`src/rtl/layer_mac_sequencer_pkg.sv`:
```
// Layer geometry, derived widths and FSM state encoding for layer_mac_sequencer.
package layer_mac_sequencer_pkg;

    localparam int unsigned N_IN  = 30;
    localparam int unsigned N_OUT = 8;
    localparam int unsigned AW    = $clog2(N_OUT * (N_IN + 1));
    localparam int unsigned NW    = $clog2(N_OUT);
    localparam int unsigned KW    = $clog2(N_IN + 1);
    localparam int unsigned CW    = $clog2(N_IN);

    typedef enum logic [1:0] {
        ST_LOAD,
        ST_MAC,
        ST_OUT
    } state_t;

endpackage

```
`src/rtl/nn_pkg.sv`:
```
// Shared arithmetic for the ECG network: types and the exact node math used by
// both the parallel node modules and the time-multiplexed layer sequencer.
package nn_pkg;

    localparam int unsigned DW = 16;

    typedef logic signed [DW-1:0] act_t;
    typedef logic signed [DW-1:0] wgt_t;

    // ReLU on a 16-bit two's complement value; negative values clamp to zero.
    function automatic logic [DW-1:0] relu16(input act_t x);
        return x[DW-1] ? {DW{1'b0}} : $unsigned(x);
    endfunction

    // Signed 16x16 multiply keeping only the low 16 bits of the product.
    function automatic act_t mul_trunc16(input act_t a, input wgt_t b);
        logic signed [2*DW-1:0] p;
        p = (2*DW)'(a) * (2*DW)'(b);
        return act_t'(p[DW-1:0]);
    endfunction

endpackage

```
`src/rtl/layer_mac_sequencer_if.sv`:
```
// Activation input stream, weight ROM port and result output stream of one layer.
interface layer_mac_sequencer_if;
    import nn_pkg::*;
    import layer_mac_sequencer_pkg::*;

    logic            in_valid;
    logic            in_ready;
    act_t            in_data;
    logic [AW-1:0]   w_addr;
    wgt_t            w_rdata;
    logic            out_valid;
    logic            out_ready;
    logic [DW-1:0]   out_data;
    logic [NW-1:0]   out_idx;
    logic            out_last;
    logic            busy;

    modport slave (
        input  in_valid, in_data, w_rdata, out_ready,
        output in_ready, w_addr, out_valid, out_data, out_idx, out_last, busy
    );

    modport master (
        output in_valid, in_data, w_rdata, out_ready,
        input  in_ready, w_addr, out_valid, out_data, out_idx, out_last, busy
    );

endinterface

```
`src/rtl/nn_mac16.sv`:
```
// Registered multiply-truncate-accumulate with synchronous clear and enable.
// acc_nxt_c exposes the value the accumulator takes on an enabled edge.
module nn_mac16
    import nn_pkg::*;
(
    input  logic clk,
    input  logic reset,
    input  logic clr,
    input  logic en,
    input  logic sel_bias,
    input  act_t a,
    input  wgt_t b,
    output act_t acc_nxt_c
);

    act_t acc;
    act_t term_c;

    // Next accumulator value: bias added directly, weights through the truncating multiply.
    always_comb begin
        term_c    = sel_bias ? act_t'(b) : mul_trunc16(a, b);
        acc_nxt_c = acc + term_c;
    end

    // 16-bit wrapping accumulator; clear has priority over enable.
    always_ff @(posedge clk) begin
        if (reset) begin
            acc <= '0;
        end else if (clr) begin
            acc <= '0;
        end else if (en) begin
            acc <= acc_nxt_c;
        end
    end

endmodule

```
`src/rtl/layer_mac_sequencer.sv`:
```
// Time-multiplexed fully-connected layer: buffers one activation vector, then
// walks every node through a single MAC fed by an external synchronous ROM.
module layer_mac_sequencer
    import nn_pkg::*;
    import layer_mac_sequencer_pkg::*;
(
    input  logic                 clk,
    input  logic                 reset,
    layer_mac_sequencer_if.slave bus
);

    state_t          state;
    logic [CW-1:0]   cnt;
    logic [NW-1:0]   node;
    logic [KW-1:0]   k;
    logic [KW-1:0]   d_k;
    logic            a_vld;
    logic            d_vld;
    act_t            act [N_IN];

    logic            in_hs_c;
    logic            load_done_c;
    logic            out_hs_c;
    logic            node_done_c;
    logic            mac_clr_c;
    logic            mac_en_c;
    logic            sel_bias_c;
    act_t            mac_a_c;
    act_t            acc_nxt_c;

    // Handshakes and MAC control; d_k tracks which ROM word is on w_rdata this cycle.
    always_comb begin
        in_hs_c     = bus.in_valid && bus.in_ready;
        load_done_c = (state == ST_LOAD) && in_hs_c && (cnt == CW'(N_IN - 1));
        out_hs_c    = (state == ST_OUT) && bus.out_valid && bus.out_ready;
        mac_en_c    = (state == ST_MAC) && d_vld;
        sel_bias_c  = (d_k == KW'(N_IN));
        node_done_c = mac_en_c && sel_bias_c;
        mac_clr_c   = load_done_c || (out_hs_c && (node != NW'(N_OUT - 1)));
        mac_a_c     = (d_k < KW'(N_IN)) ? act[d_k[CW-1:0]] : '0;
    end

    // Activation buffer, written only while loading.
    always_ff @(posedge clk) begin
        if ((state == ST_LOAD) && in_hs_c) begin
            act[cnt] <= bus.in_data;
        end
    end

    // Sequencer FSM with registered stream, ROM address and status outputs.
    always_ff @(posedge clk) begin
        if (reset) begin
            state         <= ST_LOAD;
            cnt           <= '0;
            node          <= '0;
            k             <= '0;
            d_k           <= '0;
            a_vld         <= 1'b0;
            d_vld         <= 1'b0;
            bus.in_ready  <= 1'b1;
            bus.w_addr    <= '0;
            bus.out_valid <= 1'b0;
            bus.out_data  <= '0;
            bus.out_idx   <= '0;
            bus.out_last  <= 1'b0;
            bus.busy      <= 1'b0;
        end else begin
            case (state)
                ST_LOAD: begin
                    if (in_hs_c) begin
                        bus.busy <= 1'b1;
                        if (load_done_c) begin
                            state        <= ST_MAC;
                            cnt          <= '0;
                            node         <= '0;
                            k            <= '0;
                            a_vld        <= 1'b1;
                            bus.w_addr   <= '0;
                            bus.in_ready <= 1'b0;
                        end else begin
                            cnt <= cnt + CW'(1);
                        end
                    end
                end
                ST_MAC: begin
                    // Address issue runs two cycles ahead of accumulation (ROM latency).
                    d_vld <= a_vld;
                    d_k   <= k;
                    if (a_vld) begin
                        if (k == KW'(N_IN)) begin
                            a_vld <= 1'b0;
                        end else begin
                            k          <= k + KW'(1);
                            bus.w_addr <= bus.w_addr + AW'(1);
                        end
                    end
                    if (node_done_c) begin
                        state         <= ST_OUT;
                        bus.out_valid <= 1'b1;
                        bus.out_data  <= relu16(acc_nxt_c);
                        bus.out_idx   <= node;
                        bus.out_last  <= (node == NW'(N_OUT - 1));
                    end
                end
                ST_OUT: begin
                    if (out_hs_c) begin
                        bus.out_valid <= 1'b0;
                        if (node == NW'(N_OUT - 1)) begin
                            state        <= ST_LOAD;
                            cnt          <= '0;
                            bus.in_ready <= 1'b1;
                            bus.busy     <= 1'b0;
                        end else begin
                            state      <= ST_MAC;
                            node       <= node + NW'(1);
                            k          <= '0;
                            a_vld      <= 1'b1;
                            bus.w_addr <= AW'((32'(node) + 32'd1) * (N_IN + 32'd1));
                        end
                    end
                end
                default: begin
                    state <= ST_LOAD;
                end
            endcase
        end
    end

    nn_mac16 u_mac (
        .clk       (clk),
        .reset     (reset),
        .clr       (mac_clr_c),
        .en        (mac_en_c),
        .sel_bias  (sel_bias_c),
        .a         (mac_a_c),
        .b         (bus.w_rdata),
        .acc_nxt_c (acc_nxt_c)
    );

endmodule

```
`src/flat_wrapper.sv`:
```
// flat-port wrapper written by rule: the top's interface ports become plain ports
module layer_mac_sequencer_flat import nn_pkg::*; import layer_mac_sequencer_pkg::*;
  (clk, reset, bus_in_valid, bus_in_data, bus_w_rdata, bus_out_ready, bus_in_ready, bus_w_addr, bus_out_valid, bus_out_data, bus_out_idx, bus_out_last, bus_busy);
  layer_mac_sequencer_if bus_i ();
  input  logic clk;
  input  logic reset;
  input wire logic [$bits(bus_i.in_valid)-1:0] bus_in_valid;
  input wire logic [$bits(bus_i.in_data)-1:0] bus_in_data;
  input wire logic [$bits(bus_i.w_rdata)-1:0] bus_w_rdata;
  input wire logic [$bits(bus_i.out_ready)-1:0] bus_out_ready;
  output wire logic [$bits(bus_i.in_ready)-1:0] bus_in_ready;
  output wire logic [$bits(bus_i.w_addr)-1:0] bus_w_addr;
  output wire logic [$bits(bus_i.out_valid)-1:0] bus_out_valid;
  output wire logic [$bits(bus_i.out_data)-1:0] bus_out_data;
  output wire logic [$bits(bus_i.out_idx)-1:0] bus_out_idx;
  output wire logic [$bits(bus_i.out_last)-1:0] bus_out_last;
  output wire logic [$bits(bus_i.busy)-1:0] bus_busy;
  assign bus_i.in_valid = bus_in_valid;
  assign bus_i.in_data = bus_in_data;
  assign bus_i.w_rdata = bus_w_rdata;
  assign bus_i.out_ready = bus_out_ready;
  assign bus_in_ready = bus_i.in_ready;
  assign bus_w_addr = bus_i.w_addr;
  assign bus_out_valid = bus_i.out_valid;
  assign bus_out_data = bus_i.out_data;
  assign bus_out_idx = bus_i.out_idx;
  assign bus_out_last = bus_i.out_last;
  assign bus_busy = bus_i.busy;
  layer_mac_sequencer u_core (.clk(clk), .reset(reset), .bus(bus_i));
endmodule
```
`config.mk`:
```
export PLATFORM = ihp-sg13g2
export DESIGN_NAME = layer_mac_sequencer_flat
export DESIGN_NICKNAME = d
export VERILOG_FILES = /design/src/rtl/layer_mac_sequencer_pkg.sv /design/src/rtl/nn_pkg.sv /design/src/rtl/layer_mac_sequencer_if.sv /design/src/rtl/nn_mac16.sv /design/src/rtl/layer_mac_sequencer.sv /design/src/flat_wrapper.sv
export SDC_FILE = /design/constraint.sdc
export NUM_CORES = 1
export LEC_CHECK = 0
export BUFFER_PORTS_ARGS = -buffer_cell sg13g2_buf_2
export CORE_ASPECT_RATIO = 0.7
export CORE_MARGIN = 30
export CORE_UTILIZATION = 33
export DETAILED_ROUTE_END_ITERATION = 12
export GPL_TIMING_DRIVEN = 0
export PLACE_DENSITY_LB_ADDON = 0.08
export SYNTH_ARGS = -nofsm -noshare
export SYNTH_HDL_FRONTEND = slang
export SYNTH_SLANG_ARGS = --single-unit
```
`constraint.sdc`:
```
create_clock -name clk -period 7.14 [get_ports clk]
set_input_delay 0.714 -clock clk [delete_from_list [all_inputs] [get_ports clk]]
set_output_delay 0.714 -clock clk [all_outputs]
set_load 0.03 [all_outputs]
```
== Yosys cells after proc, flatten, opt, wreduce, memory -nomap -nowiden ==
Memory sizes are Yosys's and may differ from the RTL's. A register that Yosys moved wholly into a read port is not among the register bits.
Cells that the tools add are included.
Storage, ports and cells
  register bits: 69
  bits in writable memories: 480
  bits of input ports: 36
  output and inout port bits: 31
  word-level logic and storage cells: 118
  memories: 1
Cells by class
  $add $sub $neg: 6
  $mul: 2
  order comparisons: 1
  equality and inequality tests: 15
  muxes and demuxes: 56
  reduce and logical (&&, ||, !) cells: 22
Memories
  u_core.act: depth 30, width 16, read ports 1, clocked after memory_dff 1, write ports 1, line layer_mac_sequencer.sv:19  | act_t act [N_IN];
Operator list (number)
  two-way mux 5 bit: 12
  two-way mux 8 bit: 6
  multiplier 32 x 5 -> 8 bit (second input constant): 1
  two-way mux 16 bit: 2
  case mux 8 bit (3 select lines): 1
  two-way mux 1 bit: 18
  adder 16 bit: 1
  multiplier 16 x 16 -> 16 bit: 1
  equality test 5 bit (second input constant): 3
  two-way mux 15 bit: 1
  case mux 5 bit (3 select lines): 1
  AND reduction 5 bit: 3
  two-way mux 3 bit: 4
  adder 5 x 1 -> 5 bit (second input constant): 2
  != test 2 x 1 -> 1 bit (second input constant): 5
  case mux 5 bit (2 select lines): 1
  adder 8 x 1 -> 8 bit (second input constant): 1
  logical AND 1 bit: 8
  two-way mux 2 bit: 4
  AND reduction 4 bit: 2
  AND reduction 7 bit: 1
  != test 2 bit (second input constant): 3
  case mux 1 bit (2 select lines): 3
  case mux 2 bit (3 select lines): 1
  other kinds (16): 17

== Logic depth before layout (Yosys ltp) ==
Gate-level depths: netlist of the first run.
  word-level depth: 6
  mapped depth: 38

== By module ==
From an unflattened synthesis of the first run, not the netlist that was laid out.
Second synthesis, totals
  cell total of the unflattened synthesis: 3059
  area, all modules: 59875.6 µm²
By module, submodules not included
  layer_mac_sequencer: instances 1, cells each 1854, area an instance 46921.7 µm², sequential area each 26307.0 µm²
  nn_mac16: instances 1, cells each 1205, area an instance 12953.9 µm², sequential area each 783.8 µm²

== Least setup slack after synthesis of the first run ==
No wires, ideal clock.
  path type: in2reg
  from: input bus_w_rdata[3]
  to: register u_core.bus.out_data[8] (netlist name)
  setup time: 0.128 ns
  arrival time: 4.419 ns
  required time: 7.012 ns
  setup slack: 2.594 ns
  stages: 31
  path buffers: 7
  path through: buf_1 > nand2_1 > nor4_1 > nand4_1 > xor2_1 > xor2_1 > nand3_1 > mux2_1 > buf_1 > buf_2 > and4_1 > or4_1 > a22oi_1 > buf_1 > a21o_1 > nand3_1 > nor3_1 > or4_1 > buf_1 > nand3_1 > a221oi_1 > o21ai_1 > a221oi_1 > o21ai_1 > a21oi_2 > a21oi_1 > xnor2_1 > buf_8 > nand3b_1 > buf_4 > o21ai_1
On the way
  cells in the longest elaborated chain, start to end: 4
RTL lines
  from (decl): line flat_wrapper.sv:9  | input wire logic [$bits(bus_i.w_rdata)-1:0] bus_w_rdata;
  multiplier 16 x 16 -> 16 bit: line nn_pkg.sv:18  | p = (2*DW)'(a) * (2*DW)'(b);
  two-way mux 16 bit *: line nn_mac16.sv:21  | term_c = sel_bias ? act_t'(b) : mul_trunc16(a, b);
  adder 16 bit *: line nn_mac16.sv:22  | acc_nxt_c = acc + term_c;
  two-way mux 15 bit *: line nn_pkg.sv:12  | return x[DW-1] ? {DW{1'b0}} : $unsigned(x);
Mark *: on every way between the ends. The rest lies on a longest branch, timed or not.
A chain may end at the register's enable or synchronous reset.

==> results of run 1 <==
## registers in the layout, indices dropped and copies added (netlist names), named ones only
signal and cells:
u_core.bus.busy 1, u_core.a_vld 1, u_core.u_mac.acc 16, u_core.bus.w_addr 8, u_core.cnt 5, u_core.state 2
u_core.d_k 5, u_core.d_vld 1, u_core.k 5, u_core.bus.in_ready 1, u_core.bus.out_data 15, u_core.node 3
u_core.act 480, u_core.bus.out_last 1, u_core.bus.out_idx 3, u_core.bus.out_valid 1
## final cells by class
| cell class | count | area, um2 |
|---|---|---|
| inverter | 49 | 266.7 |
| fill | 11192 | 110700 |
| sequential | 553 | 27090 |
| buffer | 385 | 3382 |
| tie | 554 | 4021 |
| clock buffer | 98 | 4445 |
| timing repair buffer | 257 | 2092 |
| multi-input combinational | 2275 | 29930 |
| clock inverter | 1 | 7.258 |
## power groups by stage
stage	registers (W)	clock network (W)	logic, W
final	0.00443	0.00304	0.00466
after global routing	0.00444	0.00317	0.00521
after CTS	0.00443	0.00306	0.00462
after detailed placement	0.00446	0	0.00453
after global placement	0.00446	0	0.00447
after floorplan	0.00445	0	0.00337
## metrics by stage
step | setup WS (ps) | cells | hold slack, ps
floorplan | 2594 | 3816 | 281.3
global placement | 962.2 | 3857 | 275.8
detailed placement | -1228 | 4047 | 277.2
CTS | 2.940 | 4147 | 284.3
global route | 12.59 | 4172 | 296.9
finish | 549.5 | 4172 | 278.9
## cells by family (layout without fill, tap and decap cells)
logic type	after synthesis	count (layout)
and+or+nand+nor	917	917
buffers and inverters	434	790
xor gates and xnor gates	249	249
other	2	554
DFF	553	553
muxes	707	707
AOI/OAI and AO/OA	402	402
## worst max-delay path by stage
stage                                    to  slack (ps)      startpoint
floorplan            u_core.bus.out_data[8]        2590  bus_w_rdata[3]
global placement    u_core.bus.out_data[11]         960            flop
detailed placement  u_core.bus.out_data[11]       -1230            flop
CTS                  u_core.bus.out_data[3]           3            flop
global route         u_core.bus.out_data[3]          10            flop
finish               u_core.bus.out_data[3]         550            flop
## layer usage
layer   up-vias  track usage  routed length [um]
Metal1    13078            -                   -
Metal2    11662       0.1730               72960
Metal3      271       0.1906               97910
Metal4       15    0.0003764                1708
Metal5        -    0.0009961                 541
## layout by cell type (no fill, tap or decap), types with 72 or more instances in the layout
cell,Yosys,layout
dfrbpq_1,553,553
buf_1,304,473
xnor2_1,188,188
mux2_1,635,635
buf_16,2,100
a21oi_1,139,135
o21ai_1,135,135
mux4_1,72,72
nor2_1,225,225
nand2_1,246,246
tiehi,1,553
buf_2,43,122
nand3_1,78,78
## worst max-delay path: cells and delay by family, from the launching register on
family	cells	cell delay, ps
AND/OR/NAND/NOR	7	940
flip-flops	1	180
AO/OA/AOI/OAI	13	1800
multiplexers	1	110
buffers and inverters	22	3030
XOR/XNOR	3	390
## Yosys cell counts (all sizes together) (16+ instances only)
library cell    n
or4            16
nor2b          32
nand2b         57
nor2          227
nand2         249
mux4           72
nand4          42
nor3           52
mux2          635
a221oi         32
buf           385
a22oi          49
a21o           43
a21oi         143
nand3          78
and4           21
o21ai         135
nor4           25
dfrbpq        553
inv            49
xor2           61
or2            29
xnor2         188
and2           65
## repair_timing
item,4_1_cts,5_1_grt
pin swaps,2,18
setup buffers,1,25
gates resized for setup,22,21
endpoints found under the setup margin,19,17
endpoints found under the hold margin,0,0
==> reports/metrics.yaml, run 1 <==
drt_wl_total_um: 173100
synth_warnings: 1
cap_violations: 0
start_util: 0.3333
first_pass_iters: 5
fp.dieW_um: 572.4
synth_seq_cells: 553
required_ps: 7360
period_minus_slack_ps: 6590
die_area_um2: 239700
vias: 25026
io_buffers: 41
synth-simple-area-share: 0.1308
holdCritStartpoint: "u_core.bus.out_data[5]"
fmaxAchievable_mhz: 151.7
wl_per_cell_um: 41.49
synth_comb_area_leader: "multiplexers"
ios: 67
hold_end: "u_core.bus.out_data[5]"
grt_pass1_wl_um: 238300
synth.largest_area_cell: "dfrbpq_1"
synthFlopType: "dfrbpq_1"
power_w: 0.01214
setup-tns-final_ps: 0
viasPerCell: 5.999
fin_area_um2: 71240
seqPwrFrac: 0.365
p_sw_frac: 0.3107
grt_max_degree: 17
reg2reg_depth: 46
synth_top_area_share: 0.4466
syn_area_um2: 60660
worstPathArrival_ps: 6810
max_slew_margin: 0.7505
placedInstanceArea_um2: 66410
syn_inst: 3264
r2r-end: "u_core.bus.out_data[3]"
setup_viol: 0
worst_ir_drop_vdd_mv: 10.19
grt_pass1_vias: 27079
n_antenna_cell: 0
drc: 0
slew_viol_final: 0
p_per_area_nw_per_um2: 170.4
clock_skew_ps: 15.72
hpwl_um: 137400
drv_fanout: 1
worstMarginPinSlew_ps: 625.5
cts_buffer_depth: 3
cp_slowest_cell: "a221oi_1"
combPwrFrac: 0.384
grtUsageTotal: 0.09207
synth-compound-area-share: 0.06737
coreArea_um2: 182000
holdBufCountCts: 0
path_max_fanout: 8
crit_path_frequent_cell: "buf_2"
grt_antenna_before_repair: 0
die_y_um: 418.7
fin_util: 0.3915
n_tap_cell: 0
ant_nets: 0
ys_types: 38
drt_first_iter_violations: 1151
synth.mux.area_fraction: 0.2352
cts_tree: "built"
synth_xor_area_frac: 0.05959
r2r_slack_ps: 550
clk_pin_slew_ps: 30
rsz0062_at_grt: "false"
routabilityCongestion: 0.4828
hp-class: "reg -> reg"
syn2layout_area_growth_pct: 17.45
holdPathStages: 2
fin_crit_sh: 0.9230
end_kind: "flop"
leakagePower_nw: 7309
synth.top_cells.by_area: "dfrbpq_1 (45%), mux2_1 (19%), mux4_1 (4.5%)"
syn_area_per_cell_um2: 18.58
htreeDepth: 4
clock_latency_ps: 350
overflow: 0
cts_sinks: 553
synth_seq_area_share: 0.4466
violations: "fanout limit"
cp_slowest_stage_delay_ps: 280
std_cell_rows: 94
startpoint_type: "flop"
cts_root_buf: "buf_16"
crit_type: "reg -> reg"
cts_buffers: 87
final_nets: 4198
intPower_w: 0.008359
p_switching_w: 0.003771
hold_violations: 0
drive_gt1_frac: 0.06879
clockPowerShare: 0.251
outcome: "finished with violations"
(Power assumes the default switching activity.)
==> inputs of run 2 (changes only) <==
--- a/config.mk
+++ b/config.mk
@@ -10,7 +10,6 @@
 export CORE_MARGIN = 30
 export CORE_UTILIZATION = 33
 export DETAILED_ROUTE_END_ITERATION = 12
-export GPL_TIMING_DRIVEN = 0
 export PLACE_DENSITY_LB_ADDON = 0.08
 export SYNTH_ARGS = -nofsm -noshare
 export SYNTH_HDL_FRONTEND = slang
==> run 2 against run 1 <==
The flow still finishes with violations (fanout limit). Largest power group is now registers. Worst hold slack improved by 10 ps. Cell count fell by 7.2%. Highest routed layer unchanged. Global-route usage fell by 1.4 points. Setup slack improved by 240 ps. Critical path depth fell by 17. Power fell by 4.3%. Cell area fell by 4.1%. Wire length fell by 16%. Clock power barely moved. Sequential power barely moved. Flip-flop and latch count did not move. Clock skew rose by 26 ps.
==> reports/metrics.yaml, run 2 (synthesized netlist as in run 1, its figures left out) <==
outcome: "finished with violations"
violations: "fanout limit"
htreeDepth: 4
start_util: 0.3333
n_tap_cell: 0
fp.dieW_um: 572.4
hp-class: "reg -> reg"
drt_first_iter_violations: 803
wl_per_cell_um: 37.54
worst_ir_drop_vdd_mv: 6.548
path_max_fanout: 8
io_buffers: 65
p_per_area_nw_per_um2: 170.0
layout_common_cells: "mux2_1 (635), dfrbpq_1 (553), tiehi (553), buf_1 (266), nand2_1 (246)"
hold_end: "u_core.bus.out_data[1]"
path_buf_inv: 4
fin_util: 0.3755
final_nets: 3896
syn2layout_area_growth_pct: 12.67
required_ps: 7350
hold_violations: 0
grt_antenna_before_repair: 2
coreArea_um2: 182000
leakagePower_nw: 7440
period_minus_slack_ps: 6351
reg2reg_depth: 29
startpoint_type: "flop"
vias: 23483
end_kind: "flop"
cts_resized: 0
drv_fanout: 1
placedInstanceArea_um2: 63890
n_antenna_cell: 0
fill_cells: 11368
worstMarginPinSlew_ps: 907.9
setup_viol: 0
cts_setup_buffers: 0
holdBufCountCts: 0
cts_buffer_depth: 3
fmaxAchievable_mhz: 157.4
grt_max_degree: 17
drc: 0
cts_tree: "built"
worstPathArrival_ps: 6560
dp.cells: 3771
cp_slowest_stage_delay_ps: 370
std_cell_rows: 94
largest-register: "u_core.act"
die_y_um: 418.7
first_pass_iters: 4
clock_skew_ps: 41.75
max_slew_margin: 0.6379
clk_pin_slew_ps: 30
r2r-end: "u_core.bus.out_data[12]"
cts_root_buf: "buf_16"
drt_wl_total_um: 145300
fin_crit_sh: 0.8895
grt_pass1_vias: 25899
crit_family: "simple AND/OR/NAND/NOR gates"
cap_violations: 0
largest_register_ffs: 480
crit_path_frequent_cell: "xnor2_1"
viasPerCell: 6.068
metal2_length_um: 64630
grt_pass1_wl_um: 208500
metal4_length_um: 788
slew_viol_final: 0
metal3_length_um: 79810
grtUsageTotal: 0.07785
cp_slowest_cell: "dfrbpq_1"
largest_registers: "u_core.act x480, u_core.u_mac.acc x16, u_core.bus.out_data x15"
fin_area_um2: 68340
rsz0062_at_grt: "false"
fin_cells: 3870
drive_gt1_frac: 0.04806
cts_sinks: 553
ant_nets: 0
crit_type: "reg -> reg"
hold_ws_ps: 289.1
hpwl_um: 114300
clock_latency_ps: 370
holdCritStartpoint: "u_core.bus.out_data[1]"
holdPathStages: 2
overflow: 0
routabilityCongestion: 0.4771
setup-tns-final_ps: 0
ios: 67
die_area_um2: 239700
cts_buffers: 87
final_common_cell: "mux2_1"
r2r_slack_ps: 790
-- run 2: cell count changes in the layout (fill, tap and decap cells not counted), sizes merged --
| cell | delta |
|---|---|
| buf | -302 |
-- run 2: cell type report --
class	count	area [um2]	share of cell area
clock buffers	98	4445	0.06505
clock inverters	1	5.443	0.00007965
inverters	49	266.7	0.003903
multi-input cells	2275	29900	0.4376
flip-flops and latches	553	27090	0.3964
tie cells	554	4021	0.05884
repair buffers	340	2607	0.03815
-- run 2: worst max path at each step --
stage                   start                 endpoint  slack [ps]  cells after the start
2_1_floorplan  bus_w_rdata[3]   u_core.bus.out_data[8]        2590                     31
3_3_place_gp             flop  u_core.bus.out_data[11]        1040                     28
3_5_place_dp             flop  u_core.bus.out_data[11]         930                     30
4_1_cts                  flop  u_core.bus.out_data[11]         820                     30
5_1_grt                  flop   u_core.bus.out_data[8]         170                     28
6_report                 flop  u_core.bus.out_data[12]         790                     29
-- run 2: layer usage --
layer / track usage / share of wire
Metal2: 0.1526 / 0.44
Metal4: 0.0001027 / 0.0054
Metal5: 0 / 0.00026
Metal3: 0.1570 / 0.55
-- run 2: worst register-to-register path, delay by kind of cell (launching register included) --
family	cells	stage delay, ps
muxes	1	160
and+or+nand+nor	7	1660
AOI/OAI and AO/OA	10	1560
buffers and inverters	4	1010
xor gates and xnor gates	7	1460
DFF	1	370
-- run 2: power by group --
group | switching (W) | internal, W
Combinational | 0.00254 | 0.00162
Sequential | 0.0000477 | 0.00438
Clock | 0.00103 | 0.00199
Total | 0.00362 | 0.00799
-- run 2: per-stage QoR --
step / worst slack (ps) / total power (W)
final: 788.6 / 0.01162
after floorplan: 2594 / 0.007816
after detailed placement: 933.0 / 0.008559
after global placement: 1041 / 0.008609
after CTS: 823.3 / 0.01161
after global routing: 172.7 / 0.01218
==> inputs of run 3 (changes only) <==
--- a/config.mk
+++ b/config.mk
@@ -5,11 +5,12 @@
 export SDC_FILE = /design/constraint.sdc
 export NUM_CORES = 1
 export LEC_CHECK = 0
-export BUFFER_PORTS_ARGS = -buffer_cell sg13g2_buf_2
 export CORE_ASPECT_RATIO = 0.7
 export CORE_MARGIN = 30
 export CORE_UTILIZATION = 33
 export DETAILED_ROUTE_END_ITERATION = 12
+export DONT_BUFFER_PORTS = 1
+export HOLD_SLACK_MARGIN = 0.15
 export PLACE_DENSITY_LB_ADDON = 0.08
 export SYNTH_ARGS = -nofsm -noshare
 export SYNTH_HDL_FRONTEND = slang
==> run 3 against run 2 <==
The flow still finishes with violations (fanout limit). Cell count shrank 3.9%. Setup slack gained 98 ps. Count of clock-buffer cells in the layout is the same. Maximum frequency grew 1.6%. Clock skew is essentially flat. Clock power is essentially flat. Cell area shrank 1.7%. Highest routed layer unchanged.
==> reports/metrics.yaml, run 3 (synthesized netlist as in run 1, its figures left out) <==
n_tap_cell: 0
p_per_area_nw_per_um2: 172.3
fill_cells: 11221
io_buffers: 0
leakagePower_nw: 7541
outcome: "finished with violations"
ios: 67
cp_slowest_stage_delay_ps: 340
fmaxAchievable_mhz: 159.9
cts_buffer_depth: 3
start_util: 0.3333
wl_per_cell_um: 39.31
clock_skew_ps: 41.48
first_pass_iters: 5
setup_viol: 0
hp-class: "reg -> reg"
final_common_cell: "mux2_1"
syn2layout_area_growth_pct: 10.69
coreArea_um2: 182000
vias: 23424
dp.cells: 3621
drive_gt1_frac: 0.03306
cp_slowest_cell: "a221oi_1"
fin_crit_sh: 0.8758
ant_nets: 0
drt_first_iter_violations: 928
drv_fanout: 1
worst_ir_drop_vdd_mv: 14.57
die_y_um: 418.7
grt_antenna_before_repair: 1
fin_cells: 3721
grt_pass1_vias: 25206
cts_sinks: 553
htreeDepth: 4
setup_slack_ps: 886.5
drc: 0
n_antenna_cell: 0
slew_viol_final: 0
overflow: 0
viasPerCell: 6.295
metal2_length_um: 65140
pre_cts_ws_ps: 898.9
final_nets: 3747
cap_violations: 0
die_area_um2: 239700
highest_layer: "Metal5"
startpoint_type: "flop"
fp.dieW_um: 572.4
grt_max_degree: 48
max_slew_margin: 0.5425
hpwl_um: 112900
largest-register: "u_core.act"
grt_pass1_wl_um: 208900
path_max_fanout: 8
required_ps: 7360
std_cell_rows: 94
cts_tree: "built"
end_kind: "flop"
fin_util: 0.3690
violations: "fanout limit"
worstMarginPinSlew_ps: 1147
setup-tns-final_ps: 0
largest_registers: "u_core.act x480, u_core.u_mac.acc x16, u_core.bus.out_data x15"
largest_register_ffs: 480
cts_root_buf: "buf_16"
metal3_length_um: 79720
hold_violations: 0
cts_buffers: 87
drt_wl_total_um: 146300
routabilityCongestion: 0.4758
power_w: 0.01157
grtUsageTotal: 0.07796
clock_latency_ps: 370
cts_resized: 0
worstPathArrival_ps: 6470
layout_common_cells: "mux2_1 (635), dfrbpq_1 (553), tiehi (553), nand2_1 (246), nor2_1 (225)"
crit_type: "reg -> reg"
period_minus_slack_ps: 6254
rsz0062_at_grt: "false"
clk_pin_slew_ps: 30
metal4_length_um: 1220
==> run 3: cell count changes in the layout (fill, tap and decap cells not counted), sizes merged <==
cell / delta
buf: -149
==> run 3: path summary, 6_finish.rpt <==
path	from	end	slack, ps	cells past startpoint
setup / recovery	flop	u_core.bus.out_data[13]	890	29
hold / removal	u_core.d_vld	u_core.d_vld	310	2
setup reg to reg	flop	u_core.bus.out_data[13]	890	29
hold reg to reg	u_core.d_vld	u_core.d_vld	310	2
==> run 3: power by group <==
group | total (W) | switching, W | internal [W]
clock network | 0.00302 | 0.00102 | 0.00199
logic | 0.00412 | 0.00249 | 0.00163
registers | 0.00443 | 0.0000501 | 0.00438
==> run 3: routing by layer <==
layer | vias to the layer above | track usage
Metal3 | 232 | 0.1560
Metal2 | 11040 | 0.1538
Metal5 | - | 0.0003507
Metal1 | 12146 | -
Metal4 | 6 | 0.0002738
==> run 3: cell type report <==
cell class	count	area, um2	area share
Timing Repair Buffer	191	1412	0.02102
Inverter	49	266.7	0.003972
Clock buffer	98	4445	0.06621
Clock inverter	1	5.443	0.00008107
Tie cell	554	4021	0.05988
Multi-Input combinational cell	2275	29900	0.4453
Sequential cell	553	27090	0.4035
==> run 3: critical path: cells and delay by family, from the launching register on <==
kind,cells,cell delay (ps)
DFF,1,270
and+or+nand+nor,12,2420
AOI/OAI and AO/OA,10,1780
xor gates and xnor gates,3,640
buffers and inverters,4,1000
==> run 3: repair_timing <==
item,4_1_cts,5_1_grt
hold buffers,0,0
setup buffers,0,1
endpoints found under the setup margin,0,1
hold endpoints to repair,0,0
==> run 3: through the flow <==
step	cell area, um2	hold slack, ps
after floorplan	64660	281.3
after global routing	67140	229.3
after detailed placement	62680	306.9
after CTS	67130	313.7
final	67140	306.5
after global placement	62680	298.9
